Note: the PDK is modified. The flow below ran on IHP SG13G2 with a modified .lib file, in which the cells' delays, pin capacitances and power were randomly rescaled. The results are therefore not those of the original IHP SG13G2. The other PDK files (.lef, .gds, wire RC) are unchanged.

## config.mk

```make
export PLATFORM = ihp-sg13g2
export DESIGN_NAME = matrix_ram
export DESIGN_NICKNAME = d
export VERILOG_FILES = /design/src/rtl/matrix_ram.sv
export SDC_FILE = /design/constraint.sdc
export NUM_CORES = 2
export LEC_CHECK = 0
export ABC_AREA = 0
export BUFFER_PORTS_ARGS = -buffer_cell sg13g2_buf_2
export CAP_MARGIN = 20
export CORE_UTILIZATION = 25
export CTS_CLUSTER_DIAMETER = 100
export DETAILED_ROUTE_END_ITERATION = 6
export LIB_FILES = /design/modified/sg13g2_stdcell_typ_1p20V_25C.lib
export RECOVER_POWER = 25
export SYNTH_ARGS = -nofsm -noshare
export SYNTH_HDL_FRONTEND = slang
export SYNTH_SLANG_ARGS = --single-unit
export TNS_END_PERCENT = 5
```

## constraint.sdc

```tcl
create_clock -name Clock -period 5.5 [get_ports Clock]
set_input_delay 0.55 -clock Clock [delete_from_list [all_inputs] [get_ports Clock]]
set_output_delay 0.55 -clock Clock [all_outputs]
set_load 0.05 [all_outputs]
```

## src/rtl/matrix_ram.sv

```systemverilog
// rtl/matrix_ram.sv - parametrised matrix row store with masked writes and bulk clear
//
// Row store for the matrix engine: DEPTH rows of ELEMS elements, ELEM_W bits each.
// Optional macro MATRIX_RAM_HIZ_EN: drive DataOut to high-z outside the DataValid cycle.
//
// Ports:
//   Clock      rising-edge clock
//   nReset     asynchronous active-low reset of control state (array is not reset)
//   Enable     request valid
//   ReadWrite  1 = read, 0 = write
//   Clear      start bulk clear of all rows
//   Address    row address
//   DataIn     write data, element i = DataIn[i*ELEM_W +: ELEM_W]
//   ElemMask   per-element write enable
//   DataOut    read data
//   DataValid  one-cycle strobe marking new read data
//   Ready      request or Clear can be accepted this cycle

module matrix_ram #(
   parameter int ELEM_W = 16,
   parameter int ELEMS  = 16,
   parameter int DEPTH  = 16,
   parameter int ADDR_W = 4
) (
   input  logic                    Clock,
   input  logic                    nReset,
   input  logic                    Enable,
   input  logic                    ReadWrite,
   input  logic                    Clear,
   input  logic [ADDR_W-1:0]       Address,
   input  logic [ELEM_W*ELEMS-1:0] DataIn,
   input  logic [ELEMS-1:0]        ElemMask,
   output logic [ELEM_W*ELEMS-1:0] DataOut,
   output logic                    DataValid,
   output logic                    Ready
);

   localparam int ROW_W = ELEM_W * ELEMS;
   // One extra bit so DEPTH == 2**ADDR_W is representable.
   localparam logic [ADDR_W:0]   DEPTH_V  = (ADDR_W + 1)'(DEPTH);
   localparam logic [ADDR_W-1:0] LAST_ROW = ADDR_W'(DEPTH - 1);

   typedef enum logic {
      IDLE  = 1'b0,
      CLEAR = 1'b1
   } state_t;

   state_t            state;
   logic [ADDR_W-1:0] clr_cnt;
   logic [ROW_W-1:0]  rd_data_q;
   logic              valid_q;

   logic [ROW_W-1:0]  mem [DEPTH];

   logic in_range;
   logic do_write;

   assign in_range = ({1'b0, Address} < DEPTH_V);

   // Ready also drops while nReset is asserted so nothing is written into the
   // array during reset.
   assign Ready    = nReset && (state == IDLE) && !Clear;
   assign do_write = Enable && Ready && !ReadWrite && in_range;

   // Array has no reset; contents survive nReset. During CLEAR the sequencer
   // owns the write port, otherwise the masked request write does.
   always_ff @(posedge Clock) begin
      if (state == CLEAR) begin
         mem[clr_cnt] <= '0;
      end else if (do_write) begin
         for (int i = 0; i < ELEMS; i++) begin
            if (ElemMask[i]) begin
               mem[Address][i*ELEM_W +: ELEM_W] <= DataIn[i*ELEM_W +: ELEM_W];
            end
         end
      end
   end

   always_ff @(posedge Clock or negedge nReset) begin
      if (!nReset) begin
         state     <= IDLE;
         clr_cnt   <= '0;
         rd_data_q <= '0;
         valid_q   <= 1'b0;
      end else begin
         valid_q <= 1'b0;
         case (state)
            IDLE: begin
               // Clear has priority over any request in the same cycle.
               if (Clear) begin
                  state   <= CLEAR;
                  clr_cnt <= '0;
               end else if (Enable && ReadWrite) begin
                  rd_data_q <= in_range ? mem[Address] : '0;
                  valid_q   <= 1'b1;
               end
            end
            CLEAR: begin
               // Clear held high here is ignored; it is seen again in IDLE.
               clr_cnt <= clr_cnt + 1'b1;
               if (clr_cnt == LAST_ROW) begin
                  state <= IDLE;
               end
            end
            default: state <= IDLE;
         endcase
      end
   end

   assign DataValid = valid_q;

`ifdef MATRIX_RAM_HIZ_EN
   // Legacy shared tri-state bus: release the bus outside the valid cycle.
   assign DataOut = valid_q ? rd_data_q : {ROW_W{1'bz}};
`else
   assign DataOut = rd_data_q;
`endif

endmodule

```

## ihp-sg13g2_excerpts/config.mk

```make
# From ihp-sg13g2/config.mk (excerpt)
# The design's config.mk overrides what is set with ?=.
export DONT_USE_CELLS += \
sg13g2_lgcp_1 \
sg13g2_sighold \
sg13g2_slgcp_1 \
sg13g2_dfrbp_2
export IO_PLACER_V ?= Metal2
export IO_PLACER_H ?= Metal3
export MIN_ROUTING_LAYER    ?= Metal2
export MAX_ROUTING_LAYER    ?= Metal5
```

## ihp-sg13g2_excerpts/tech.lef

```lef
# From ihp-sg13g2/lef/sg13g2_tech.lef (excerpt)
LAYER Metal1
  TYPE ROUTING ;
  DIRECTION HORIZONTAL ;
  PITCH 0.42 ;
  WIDTH 0.16 ;
END Metal1
LAYER Metal2
  TYPE ROUTING ;
  DIRECTION VERTICAL ;
  PITCH 0.48 ;
  WIDTH 0.20 ;
END Metal2
LAYER Metal3
  TYPE ROUTING ;
  DIRECTION HORIZONTAL ;
  PITCH 0.42 ;
  WIDTH 0.20 ;
END Metal3
LAYER Metal4
  TYPE ROUTING ;
  DIRECTION VERTICAL ;
  PITCH 0.48 ;
  WIDTH 0.20 ;
END Metal4
LAYER Metal5
  TYPE ROUTING ;
  DIRECTION HORIZONTAL ;
  PITCH 0.42 ;
  WIDTH 0.20 ;
END Metal5
# From ihp-sg13g2/lef/sg13g2_stdcell.lef (excerpt)
SITE CoreSite
  CLASS CORE ;
  SIZE 0.48 BY 3.78 ;
END CoreSite
```

## ihp-sg13g2_excerpts/setRC.tcl

```tcl
# From ihp-sg13g2/setRC.tcl (excerpt)
# Resistance in kohm and capacitance in pF, per um of wire. Final timing uses extracted values instead.
set_layer_rc -layer Metal2 -resistance 2.53519E-03 -capacitance 1.69121E-04
set_layer_rc -layer Metal3 -resistance 1.54329E-03 -capacitance 1.82832E-04
set_layer_rc -layer Metal4 -resistance 6.31424E-04 -capacitance 1.66454E-04
set_layer_rc -layer Metal5 -resistance 6.84051E-04 -capacitance 8.57431E-05
set_wire_rc -signal -resistance 2.07259E-03 -capacitance 1.73072E-04
set_wire_rc -clock -resistance 2.48603E-03 -capacitance 1.44812E-04
```

## ihp-sg13g2_excerpts/modified/cells.lib

```liberty
/* modified .lib (not the original values) */
/* Excerpt of the modified library that the flow read. It holds, for a selection of cell families,
   the type with the most total area after synthesis. It also covers part of the worst setup path
   after layout. Some of that path's arcs have their delay table, with only the index points near
   the path's slews and loads. Where several tables fit an arc's edges, the slowest sets its delay;
   tables that set no delay on this path are left out. Further tables are examples, with their first
   few index points only. Everything else is left out. */
/* /design/modified/sg13g2_stdcell_typ_1p20V_25C.lib (modified) */
library (sg13g2_stdcell_typ_1p20V_25C) {
  delay_model : table_lookup;
  capacitive_load_unit (1,pf);
  leakage_power_unit : "1pW";
  time_unit : "1ns";
  voltage_unit : "1V";
  input_threshold_pct_fall : 50;
  input_threshold_pct_rise : 50;
  nom_voltage : 1.2;
  output_threshold_pct_fall : 50;
  output_threshold_pct_rise : 50;
  slew_lower_threshold_pct_fall : 20;
  slew_lower_threshold_pct_rise : 20;
  slew_upper_threshold_pct_fall : 80;
  slew_upper_threshold_pct_rise : 80;
  power_lut_template (POWER_7x7ds1) {
    variable_1 : input_transition_time;
    variable_2 : total_output_net_capacitance;
  }
  lu_table_template (TIMING_DELAY_7x7ds1) {
    variable_1 : input_net_transition;
    variable_2 : total_output_net_capacitance;
  }
  power_lut_template (passive_POWER_7x1ds1) {
    variable_1 : input_transition_time;
  }
  cell (sg13g2_a21oi_1) {
    area : 9.072;
    pin (Y) {
      direction : "output";
      function : "!((A1*A2)+B1)";
      max_capacitance : 0.3;
      timing () {
        related_pin : "B1";
        timing_sense : negative_unate;
        timing_type : combinational;
        when : "(A1 * !A2)";
        cell_fall (TIMING_DELAY_7x7ds1) {
          index_1 ("0.174, 0.3294");
          index_2 ("0.0648, 0.108");
          values ( \
            "0.391977, 0.538929", \
            "0.508035, 0.673273" \
          );
        }
      }
    }
    pin (A1) {
      direction : "input";
      capacitance : 0.00331531;
    }
    pin (A2) {
      direction : "input";
      capacitance : 0.00335444;
    }
    pin (B1) {
      direction : "input";
      capacitance : 0.00316612;
    }
  }
  cell (sg13g2_a22oi_1) {
    area : 10.8486;
    cell_leakage_power : 55.546;
    pin (Y) {
      direction : "output";
      function : "!((A1*A2)+(B1*B2))";
      max_capacitance : 0.3;
    }
    pin (A1) {
      direction : "input";
      capacitance : 0.00341397;
    }
    pin (A2) {
      direction : "input";
      capacitance : 0.00340526;
    }
    pin (B1) {
      direction : "input";
      capacitance : 0.00334166;
    }
    pin (B2) {
      direction : "input";
      capacitance : 0.00331693;
    }
  }
  cell (sg13g2_and2_1) {
    area : 9.072;
    cell_leakage_power : 107.336;
    pin (X) {
      direction : "output";
      function : "(A*B)";
      max_capacitance : 0.3;
    }
    pin (A) {
      direction : "input";
      capacitance : 0.00282224;
    }
    pin (B) {
      direction : "input";
      capacitance : 0.00281509;
    }
  }
  cell (sg13g2_and3_1) {
    area : 12.7008;
    pin (X) {
      direction : "output";
      function : "(A*B*C)";
      max_capacitance : 0.3;
      timing () {
        related_pin : "B";
        timing_sense : positive_unate;
        timing_type : combinational;
        cell_rise (TIMING_DELAY_7x7ds1) {
          index_1 ("0.6408, 1.263");
          index_2 ("0.039, 0.0648");
          values ( \
            "0.477331, 0.569902", \
            "0.583137, 0.676744" \
          );
        }
      }
    }
    pin (A) {
      direction : "input";
      capacitance : 0.00281465;
    }
    pin (B) {
      direction : "input";
      capacitance : 0.002791;
    }
    pin (C) {
      direction : "input";
      capacitance : 0.00279995;
    }
  }
  cell (sg13g2_buf_1) {
    area : 7.2576;
    pin (X) {
      direction : "output";
      function : "A";
      max_capacitance : 0.3;
      timing () {
        related_pin : "A";
        timing_sense : positive_unate;
        timing_type : combinational;
        cell_rise (TIMING_DELAY_7x7ds1) {
          index_1 ("1.263, 2.5074");
          index_2 ("0.039, 0.0648, 0.108");
          values ( \
            "0.411933, 0.493525, 0.631235", \
            "0.521502, 0.604124, 0.742233" \
          );
        }
      }
    }
    pin (A) {
      direction : "input";
      capacitance : 0.00235393;
    }
  }
  cell (sg13g2_buf_8) {
    area : 23.5872;
    cell_leakage_power : 380.98;
    pin (X) {
      direction : "output";
      function : "A";
      max_capacitance : 2.4;
      internal_power () {
        related_pin : "A";
        rise_power (POWER_7x7ds1) {
          index_1 ("0.0186, 0.0966, 0.174");
          index_2 ("0.001, 0.1872, 0.312");
          values ( \
            "0.0435491, 0.0485297, 0.0487817", \
            "0.0426912, 0.0461376, 0.0473293", \
            "0.0432273, 0.0454163, 0.0456884" \
          );
        }
      }
    }
    pin (A) {
      direction : "input";
      capacitance : 0.00890841;
    }
  }
  cell (sg13g2_dfrbpq_1) {
    area : 48.9888;
    cell_leakage_power : 367.572;
    pin (Q) {
      direction : "output";
      function : "IQ";
      max_capacitance : 0.3;
      timing () {
        related_pin : "CLK";
        timing_sense : non_unate;
        timing_type : rising_edge;
        cell_fall (TIMING_DELAY_7x7ds1) {
          index_1 ("0.0186, 0.0966");
          index_2 ("0.108, 0.18");
          values ( \
            "0.432134, 0.605444", \
            "0.473217, 0.647029" \
          );
        }
      }
    }
    pin (CLK) {
      direction : "input";
      capacitance : 0.00354519;
      internal_power () {
        rise_power (passive_POWER_7x1ds1) {
          index_1 ("0.0186, 0.0966, 0.174");
          values ( \
            "0.0141399, 0.0136454, 0.0136792" \
          );
        }
      }
    }
    pin (D) {
      direction : "input";
      capacitance : 0.00181711;
    }
    pin (RESET_B) {
      direction : "input";
      capacitance : 0.00651092;
    }
    ff (IQ,IQN) {
      clear : "RESET_B'";
      clocked_on : "CLK";
      next_state : "D";
    }
  }
  cell (sg13g2_inv_1) {
    area : 5.4432;
    cell_leakage_power : 28.3514;
    pin (Y) {
      direction : "output";
      function : "!(A)";
      max_capacitance : 0.3;
      timing () {
        related_pin : "A";
        timing_sense : negative_unate;
        timing_type : combinational;
        cell_rise (TIMING_DELAY_7x7ds1) {
          index_1 ("0.0186, 0.0966, 0.174");
          index_2 ("0.001, 0.0234, 0.039");
          values ( \
            "0.0234438, 0.0967825, 0.146076", \
            "0.0454101, 0.145212, 0.19647", \
            "0.0563836, 0.183574, 0.24081" \
          );
        }
      }
    }
    pin (A) {
      direction : "input";
      capacitance : 0.0040431;
    }
  }
  cell (sg13g2_mux2_1) {
    area : 18.144;
    cell_leakage_power : 135.486;
    pin (X) {
      direction : "output";
      function : "(!S*A0)+(S*A1)";
      max_capacitance : 0.3;
      timing () {
        related_pin : "S";
        timing_sense : negative_unate;
        timing_type : combinational;
        when : "(A0 * !A1)";
        cell_fall (TIMING_DELAY_7x7ds1) {
          index_1 ("0.3294, 0.6408");
          index_2 ("0.001, 0.0234");
          values ( \
            "0.248398, 0.321637", \
            "0.297943, 0.371208" \
          );
        }
      }
      internal_power () {
        related_pin : "S";
        rise_power (POWER_7x7ds1) {
          index_1 ("0.0186, 0.0966, 0.174");
          index_2 ("0.001, 0.0234, 0.039");
          values ( \
            "0.0116183, 0.0121054, 0.0121406", \
            "0.0115014, 0.0119638, 0.0120386", \
            "0.0114614, 0.0118333, 0.0119121" \
          );
        }
      }
    }
    pin (A0) {
      direction : "input";
      capacitance : 0.00311422;
    }
    pin (A1) {
      direction : "input";
      capacitance : 0.00323076;
    }
    pin (S) {
      direction : "input";
      capacitance : 0.00565635;
    }
  }
  cell (sg13g2_nand2b_1) {
    area : 9.072;
    cell_leakage_power : 84.8879;
    pin (Y) {
      direction : "output";
      function : "!(!A_N*B)";
      max_capacitance : 0.3;
      timing () {
        related_pin : "A_N";
        timing_sense : positive_unate;
        timing_type : combinational;
        cell_rise (TIMING_DELAY_7x7ds1) {
          index_1 ("0.0186, 0.0966");
          index_2 ("0.001, 0.0234, 0.039");
          values ( \
            "0.087511, 0.197506, 0.270621", \
            "0.143541, 0.254495, 0.327924" \
          );
        }
      }
    }
    pin (A_N) {
      direction : "input";
      capacitance : 0.00230945;
    }
    pin (B) {
      direction : "input";
      capacitance : 0.00311613;
    }
  }
  cell (sg13g2_nor2_1) {
    area : 7.2576;
    cell_leakage_power : 43.9495;
    pin (Y) {
      direction : "output";
      function : "!(A+B)";
      max_capacitance : 0.3;
    }
    pin (A) {
      direction : "input";
      capacitance : 0.00392248;
    }
    pin (B) {
      direction : "input";
      capacitance : 0.00376559;
    }
  }
  cell (sg13g2_nor4_1) {
    area : 10.8864;
    pin (Y) {
      direction : "output";
      function : "!(A+B+C+D)";
      max_capacitance : 0.3;
      timing () {
        related_pin : "D";
        timing_sense : negative_unate;
        timing_type : combinational;
        cell_rise (TIMING_DELAY_7x7ds1) {
          index_1 ("0.6408, 1.263");
          index_2 ("0.0648, 0.108, 0.18");
          values ( \
            "1.08351, 1.60033, 2.46205", \
            "1.30929, 1.84656, 2.70693" \
          );
        }
      }
    }
    pin (A) {
      direction : "input";
      capacitance : 0.00385291;
    }
    pin (B) {
      direction : "input";
      capacitance : 0.00387387;
    }
    pin (C) {
      direction : "input";
      capacitance : 0.00383431;
    }
    pin (D) {
      direction : "input";
      capacitance : 0.00365404;
    }
  }
  cell (sg13g2_o21ai_1) {
    area : 9.072;
    cell_leakage_power : 70.9184;
    pin (Y) {
      direction : "output";
      function : "!((A1+A2)*B1)";
      max_capacitance : 0.3;
      timing () {
        related_pin : "A1";
        timing_sense : negative_unate;
        timing_type : combinational;
        cell_rise (TIMING_DELAY_7x7ds1) {
          index_1 ("0.0186, 0.0966, 0.174");
          index_2 ("0.001, 0.0234, 0.039");
          values ( \
            "0.0688467, 0.230336, 0.340914", \
            "0.0982087, 0.263713, 0.374582", \
            "0.117301, 0.292278, 0.403553" \
          );
        }
      }
    }
    pin (A1) {
      direction : "input";
      capacitance : 0.00458531;
    }
    pin (A2) {
      direction : "input";
      capacitance : 0.00454322;
    }
    pin (B1) {
      direction : "input";
      capacitance : 0.0043651;
    }
  }
  cell (sg13g2_or2_1) {
    area : 9.072;
    cell_leakage_power : 59.7454;
    pin (X) {
      direction : "output";
      function : "(A+B)";
      max_capacitance : 0.3;
      timing () {
        related_pin : "A";
        timing_sense : positive_unate;
        timing_type : combinational;
        cell_rise (TIMING_DELAY_7x7ds1) {
          index_1 ("0.0186, 0.0966");
          index_2 ("0.001, 0.0234");
          values ( \
            "0.0969507, 0.210427", \
            "0.160872, 0.275248" \
          );
        }
      }
    }
    pin (A) {
      direction : "input";
      capacitance : 0.00261688;
    }
    pin (B) {
      direction : "input";
      capacitance : 0.00243495;
    }
  }
  cell (sg13g2_tiehi) {
    area : 7.2576;
    cell_leakage_power : 22.0651;
    pin (L_HI) {
      direction : "output";
      function : "1";
    }
  }
  cell (sg13g2_xnor2_1) {
    area : 14.5152;
    cell_leakage_power : 91.5405;
    pin (Y) {
      direction : "output";
      function : "!(A^B)";
      max_capacitance : 0.3;
      timing () {
        related_pin : "A";
        timing_sense : non_unate;
        timing_type : combinational;
        cell_rise (TIMING_DELAY_7x7ds1) {
          index_1 ("0.0186, 0.0966, 0.174");
          index_2 ("0.001, 0.0234");
          values ( \
            "0.0576599, 0.1976", \
            "0.0868541, 0.231698", \
            "0.10499, 0.261149" \
          );
        }
      }
    }
    pin (A) {
      direction : "input";
      capacitance : 0.00663371;
    }
    pin (B) {
      direction : "input";
      capacitance : 0.00600421;
    }
  }
}
```

(results with the modified .lib)
# The excerpt's cells in the synthesized netlist
[synth_cells_by_type]
columns = ["cell", "n", "area_um2"]
rows = [
  ["dfrbpq_1", 4358, 213493.2],
  ["mux2_1", 4576, 83026.9],
  ["buf_8", 823, 19412.3],
  ["a22oi_1", 257, 2788.1],
  ["nor2_1", 350, 2540.2],
  ["and2_1", 261, 2367.8],
  ["nand2b_1", 245, 2222.6],
  ["o21ai_1", 215, 1950.5],
  ["a21oi_1", 184, 1669.2],
  ["nor4_1", 144, 1567.6],
  ["buf_1", 136, 987.0],
  ["inv_1", 142, 772.9],
  ["or2_1", 5, 45.4],
  ["xnor2_1", 1, 14.5],
  ["and3_1", 1, 12.7],
  ["tiehi", 1, 7.3],
  ["other types (22)", 1986, 53515.7],
  ["total", 13685, 386394.0],
]

# Worst setup path after layout, arc by arc
# Loads are pin plus wire capacitance. Wire resistance can move a delay away from a plain table lookup.
[layout_launch]
kind = "register to register"
launch_clk_at_ns = 0.6912
[layout_path_arcs]
columns = ["cell", "arc", "edges", "wire_delay_in_ns", "input_transition_ns", "load_pF", "arc_delay_ns"]
rows = [
  ["dfrbpq_1", "CLK->Q", "rise->fall", 0.0000, 0.0321, 0.1096, 0.4391],
  ["nor2_1", "A->Y", "fall->rise", 0.0098, 0.3690, 0.1026, 0.7727],
  ["and3_1", "B->X", "rise->rise", 0.0098, 0.8669, 0.0493, 0.5521],
  ["a21oi_1", "B1->Y", "rise->fall", 0.0012, 0.2774, 0.0868, 0.5471],
  ["nor4_1", "D->Y", "fall->rise", 0.0025, 0.7479, 0.1015, 1.5561],
  ["buf_1", "A->X", "rise->rise", 0.0137, 1.7502, 0.0881, 0.6086],
  ["mux2_1", "S->X", "rise->fall", 0.0027, 0.4226, 0.0044, 0.2742],
]
[layout_capture]
arrival_time_ns = 5.4809
required_ns = 6.0704
slack_ns = 0.5896

(results with the modified .lib)
==> impl_metrics.toml <==
[timing]
maxSlewHeadroom_pct = 12.0
hold_ws_ps = 274
hold_viol_final = 0
drv_slew = 0
timing.final.crit_share_pct = 89.3
tightest_slew_ps = 2210
fin_setup_tns_ps = 0
fin_crit_ps = 4910
drv_fanout = 7
finalSetupViolCount = 0
max_freq_ghz = 0.204
finClkSkew_ps = 43.5
rsz0062_at_grt = "no"

[route]
metal2_length_um = 472000
wl_metal3_um = 410000
vias = 122529
antenna_left = 0
wl_per_cell_um = 46.1
drt_wl_total_um = 910000
dr.first_iter.drc_count = 6083
drc = 0
first_pass_iters = 5
vias_per_cell = 6.21
wl_metal4_um = 25200

[floorplan]
nWellTaps = 0
die_w_um = 1280
die-area_sq_mm = 1.63
initial_utilization_pct = 25.1
pin_count = 539
dieHeight_um = 1280
coreArea_sq_mm = 1.54
rows = 328

[global_route]
groute.usage.overall_pct = 6.95
grt_pass1_vias = 132673
grt_start_max_net_pins = 17
antenna_found_initial = 65
grt_pass1_wl_um = 1250000
grt_overflow = 0

[critical_path]
critical-path-max-stage-delay_ps = 1560
regToRegSetupSlack_ps = 590
cp_cell_sequence = "nor2_1, and3_1, a21oi_1, nor4_1, buf_1, mux2_1"
cp_num_buf_inv = 1
critPathKind = "flip-flop to flip-flop"
start_kind = "flip-flop"
cp_top_family = "simple AND/OR/NAND/NOR gates"
crit_arrival_ps = 5480
r2r.worst_path.cells = 6
crit_slowest_cell = "nor4_1"
r2r_start = "state"
r2r-end = "mem[2][163]"
cp_max_fo = 8
crit_required_ps = 6070
critPathCaptureType = "flip-flop"

[pwr]
p_switching_w = 0.0209
p_seq_share_pct = 52.5
p_leak_nw = 28400
vdd.ir_drop.worst_v = 0.00602
switching_share_pct = 18.7
powerDensity_mw_per_mm2 = 254
comb_power_share_pct = 14.3
intPower_w = 0.0911
p_clk_share_pct = 33.2

[clocking]
cts_tree = "done"
cts_buffers = 755
htree_num_levels = 7
clock_latency_ps = 730
cts-root-buf = "buf_16"
path_clk_slew_ps = 30
cts_sinks = 4358
cts_resized = 0
cts_max_path_buffers = 5

[worst_hold_path]
min_path_type = "primary input to flip-flop"
min_path_cells = 3
whs_endpoint = "mem[4][88]"
hp-start = "DataIn[88]"

[yosys]
synth.distinct_cells = 38
synthFlopType = "dfrbpq_1"
ys_seq_elements = 4358
synthesis.area_sq_mm = 0.386
syn_avg_cell_area_sq_um = 28.2
postSynthCellCount = 13685
yosysTopAreaCellShare_pct = 55.3
yosys-top-cells-area = "dfrbpq_1 55%, mux2_1 21%, mux4_1 8.7%"
synth-warning-count = 1
yosysSeqAreaShare_pct = 55.3
yosysTopAreaCell = "dfrbpq_1"

[place]
placed_cells = 18730
portBuffers = 538
place_hpwl_um = 707000
finalWeightedCongestion = 0.491

[layout]
drive_gt1_share_pct = 7.26
area_growth_syn_to_layout_pct = 14.2
fin_cells = 19734
layout.nets = 19908

[run]
maxCapViolations = 0

[run_status]
violations = "max-fanout violations"
outcome = "complete, but fails checks"
[power groups by stage]
stage                     clock network, W  logic, W  registers (W)
final                               0.0372    0.0160         0.0588
after global routing                0.0385    0.0171         0.0590
after CTS                           0.0373    0.0166         0.0589
after detailed placement                 0    0.0165         0.0594
after global placement                   0    0.0164         0.0594
after floorplan                          0    0.0125         0.0605
[per-layer routing]
| metal | global-route usage [%] | share of wire (%) | up-vias |
|---|---|---|---|
| Metal1 | - | - | 61989 |
| Metal2 | 16.2 | 52 | 58550 |
| Metal3 | 11.5 | 45 | 1873 |
| Metal4 | 0.339 | 2.8 | 117 |
| Metal5 | 0.0660 | 0.34 | - |
[timing repair]
item	CTS	global route
hold buffers	134	4
setup buffers	1	0
setup endpoints to repair	8	0
endpoints found under the hold margin	459	4
[worst max path at each step]
stage                            from  slack [ps]  depth (start not counted)     endpoint
after floorplan           ElemMask[6]        3280                         11  mem[0][144]
after global placement          Clear        -230                          9  DataOut[99]
after detailed placement        Clear        -140                          9  DataOut[99]
after CTS                       state         730                          8  mem[9][192]
after global routing            state         280                          8  mem[9][194]
final                           state         590                          6  mem[2][163]
[sequential cells by signal (all words and copies together) (netlist names)]
signal	flops
mem	4096
DataValid	1
DataOut	256
clr_cnt	4
state	1
[Yosys cell counts (17+ instances only)]
cell type / n
mux2_1: 4576
dfrbpq_1: 4358
mux4_1: 884
buf_8: 823
nor2_1: 350
buf_2: 293
and2_1: 261
a22oi_1: 257
nand2b_1: 245
buf_4: 242
o21ai_1: 215
a21oi_1: 184
buf_16: 165
nor4_1: 144
inv_1: 142
buf_1: 136
nor3_1: 113
mux2_2: 101
nor4_2: 84
a221oi_1: 24
nand3_1: 20
nor3_2: 19
a21o_1: 17
[tightest hold or removal path, cell delays in order]
cell    delay [ps]
buf_2           70
and2_1         160
mux2_1         150
[per-stage QoR]
stage               total power (W)  utilization (%)  cell area [sq um]  setup WS, ps
floorplan                    0.0730                -             416000          3280
global placement             0.0758             26.1             403000          -233
detailed placement           0.0759             26.1             403000          -140
CTS                           0.113             28.7             442000           730
global route                  0.115             28.6             441000           283
finish                        0.112             28.6             441000           590
[layout by cell type, fill, tap and decap left out, types with 32 or more instances in the layout]
cell	count
buf_2	388
a21oi_1	184
mux2_1	4576
mux2_2	101
antennanp	32
and2_1	261
tiehi	4096
dlygate4sd3_1	138
o21ai_1	215
buf_1	2184
nor4_2	59
nor3_1	126
mux4_1	884
buf_4	40
buf_16	812
a22oi_1	257
nand2b_1	245
dfrbpq_1	4358
nor4_1	169
nor2_1	351
inv_1	143
[area by class of cell]
type,instances,area (sq um)
diodes,32,174
fillers,98261,1100000
tie cells,4096,29700
flip-flops and latches,4358,213000
inverters,143,778
clock inverters,7,65.3
clock buffers,825,37100
repair buffers,2749,22300
multi-input cells,7524,138000
[kinds of logic (layout without fill, tap and decap cells)]
group / after synthesis / after routing / synth area share [%]
XOR/XNOR: 1 / 1 / 0.00376
buffers and inverters: 1802 / 3724 / 9.02
AO/OA/AOI/OAI: 698 / 698 / 1.81
multiplexers: 5561 / 5561 / 30.7
flip-flops: 4358 / 4358 / 55.3
other: 1 / 4128 / 0.00188
AND/OR/NAND/NOR: 1264 / 1264 / 3.19
No activity file was read; power rests on OpenSTA's default activity.
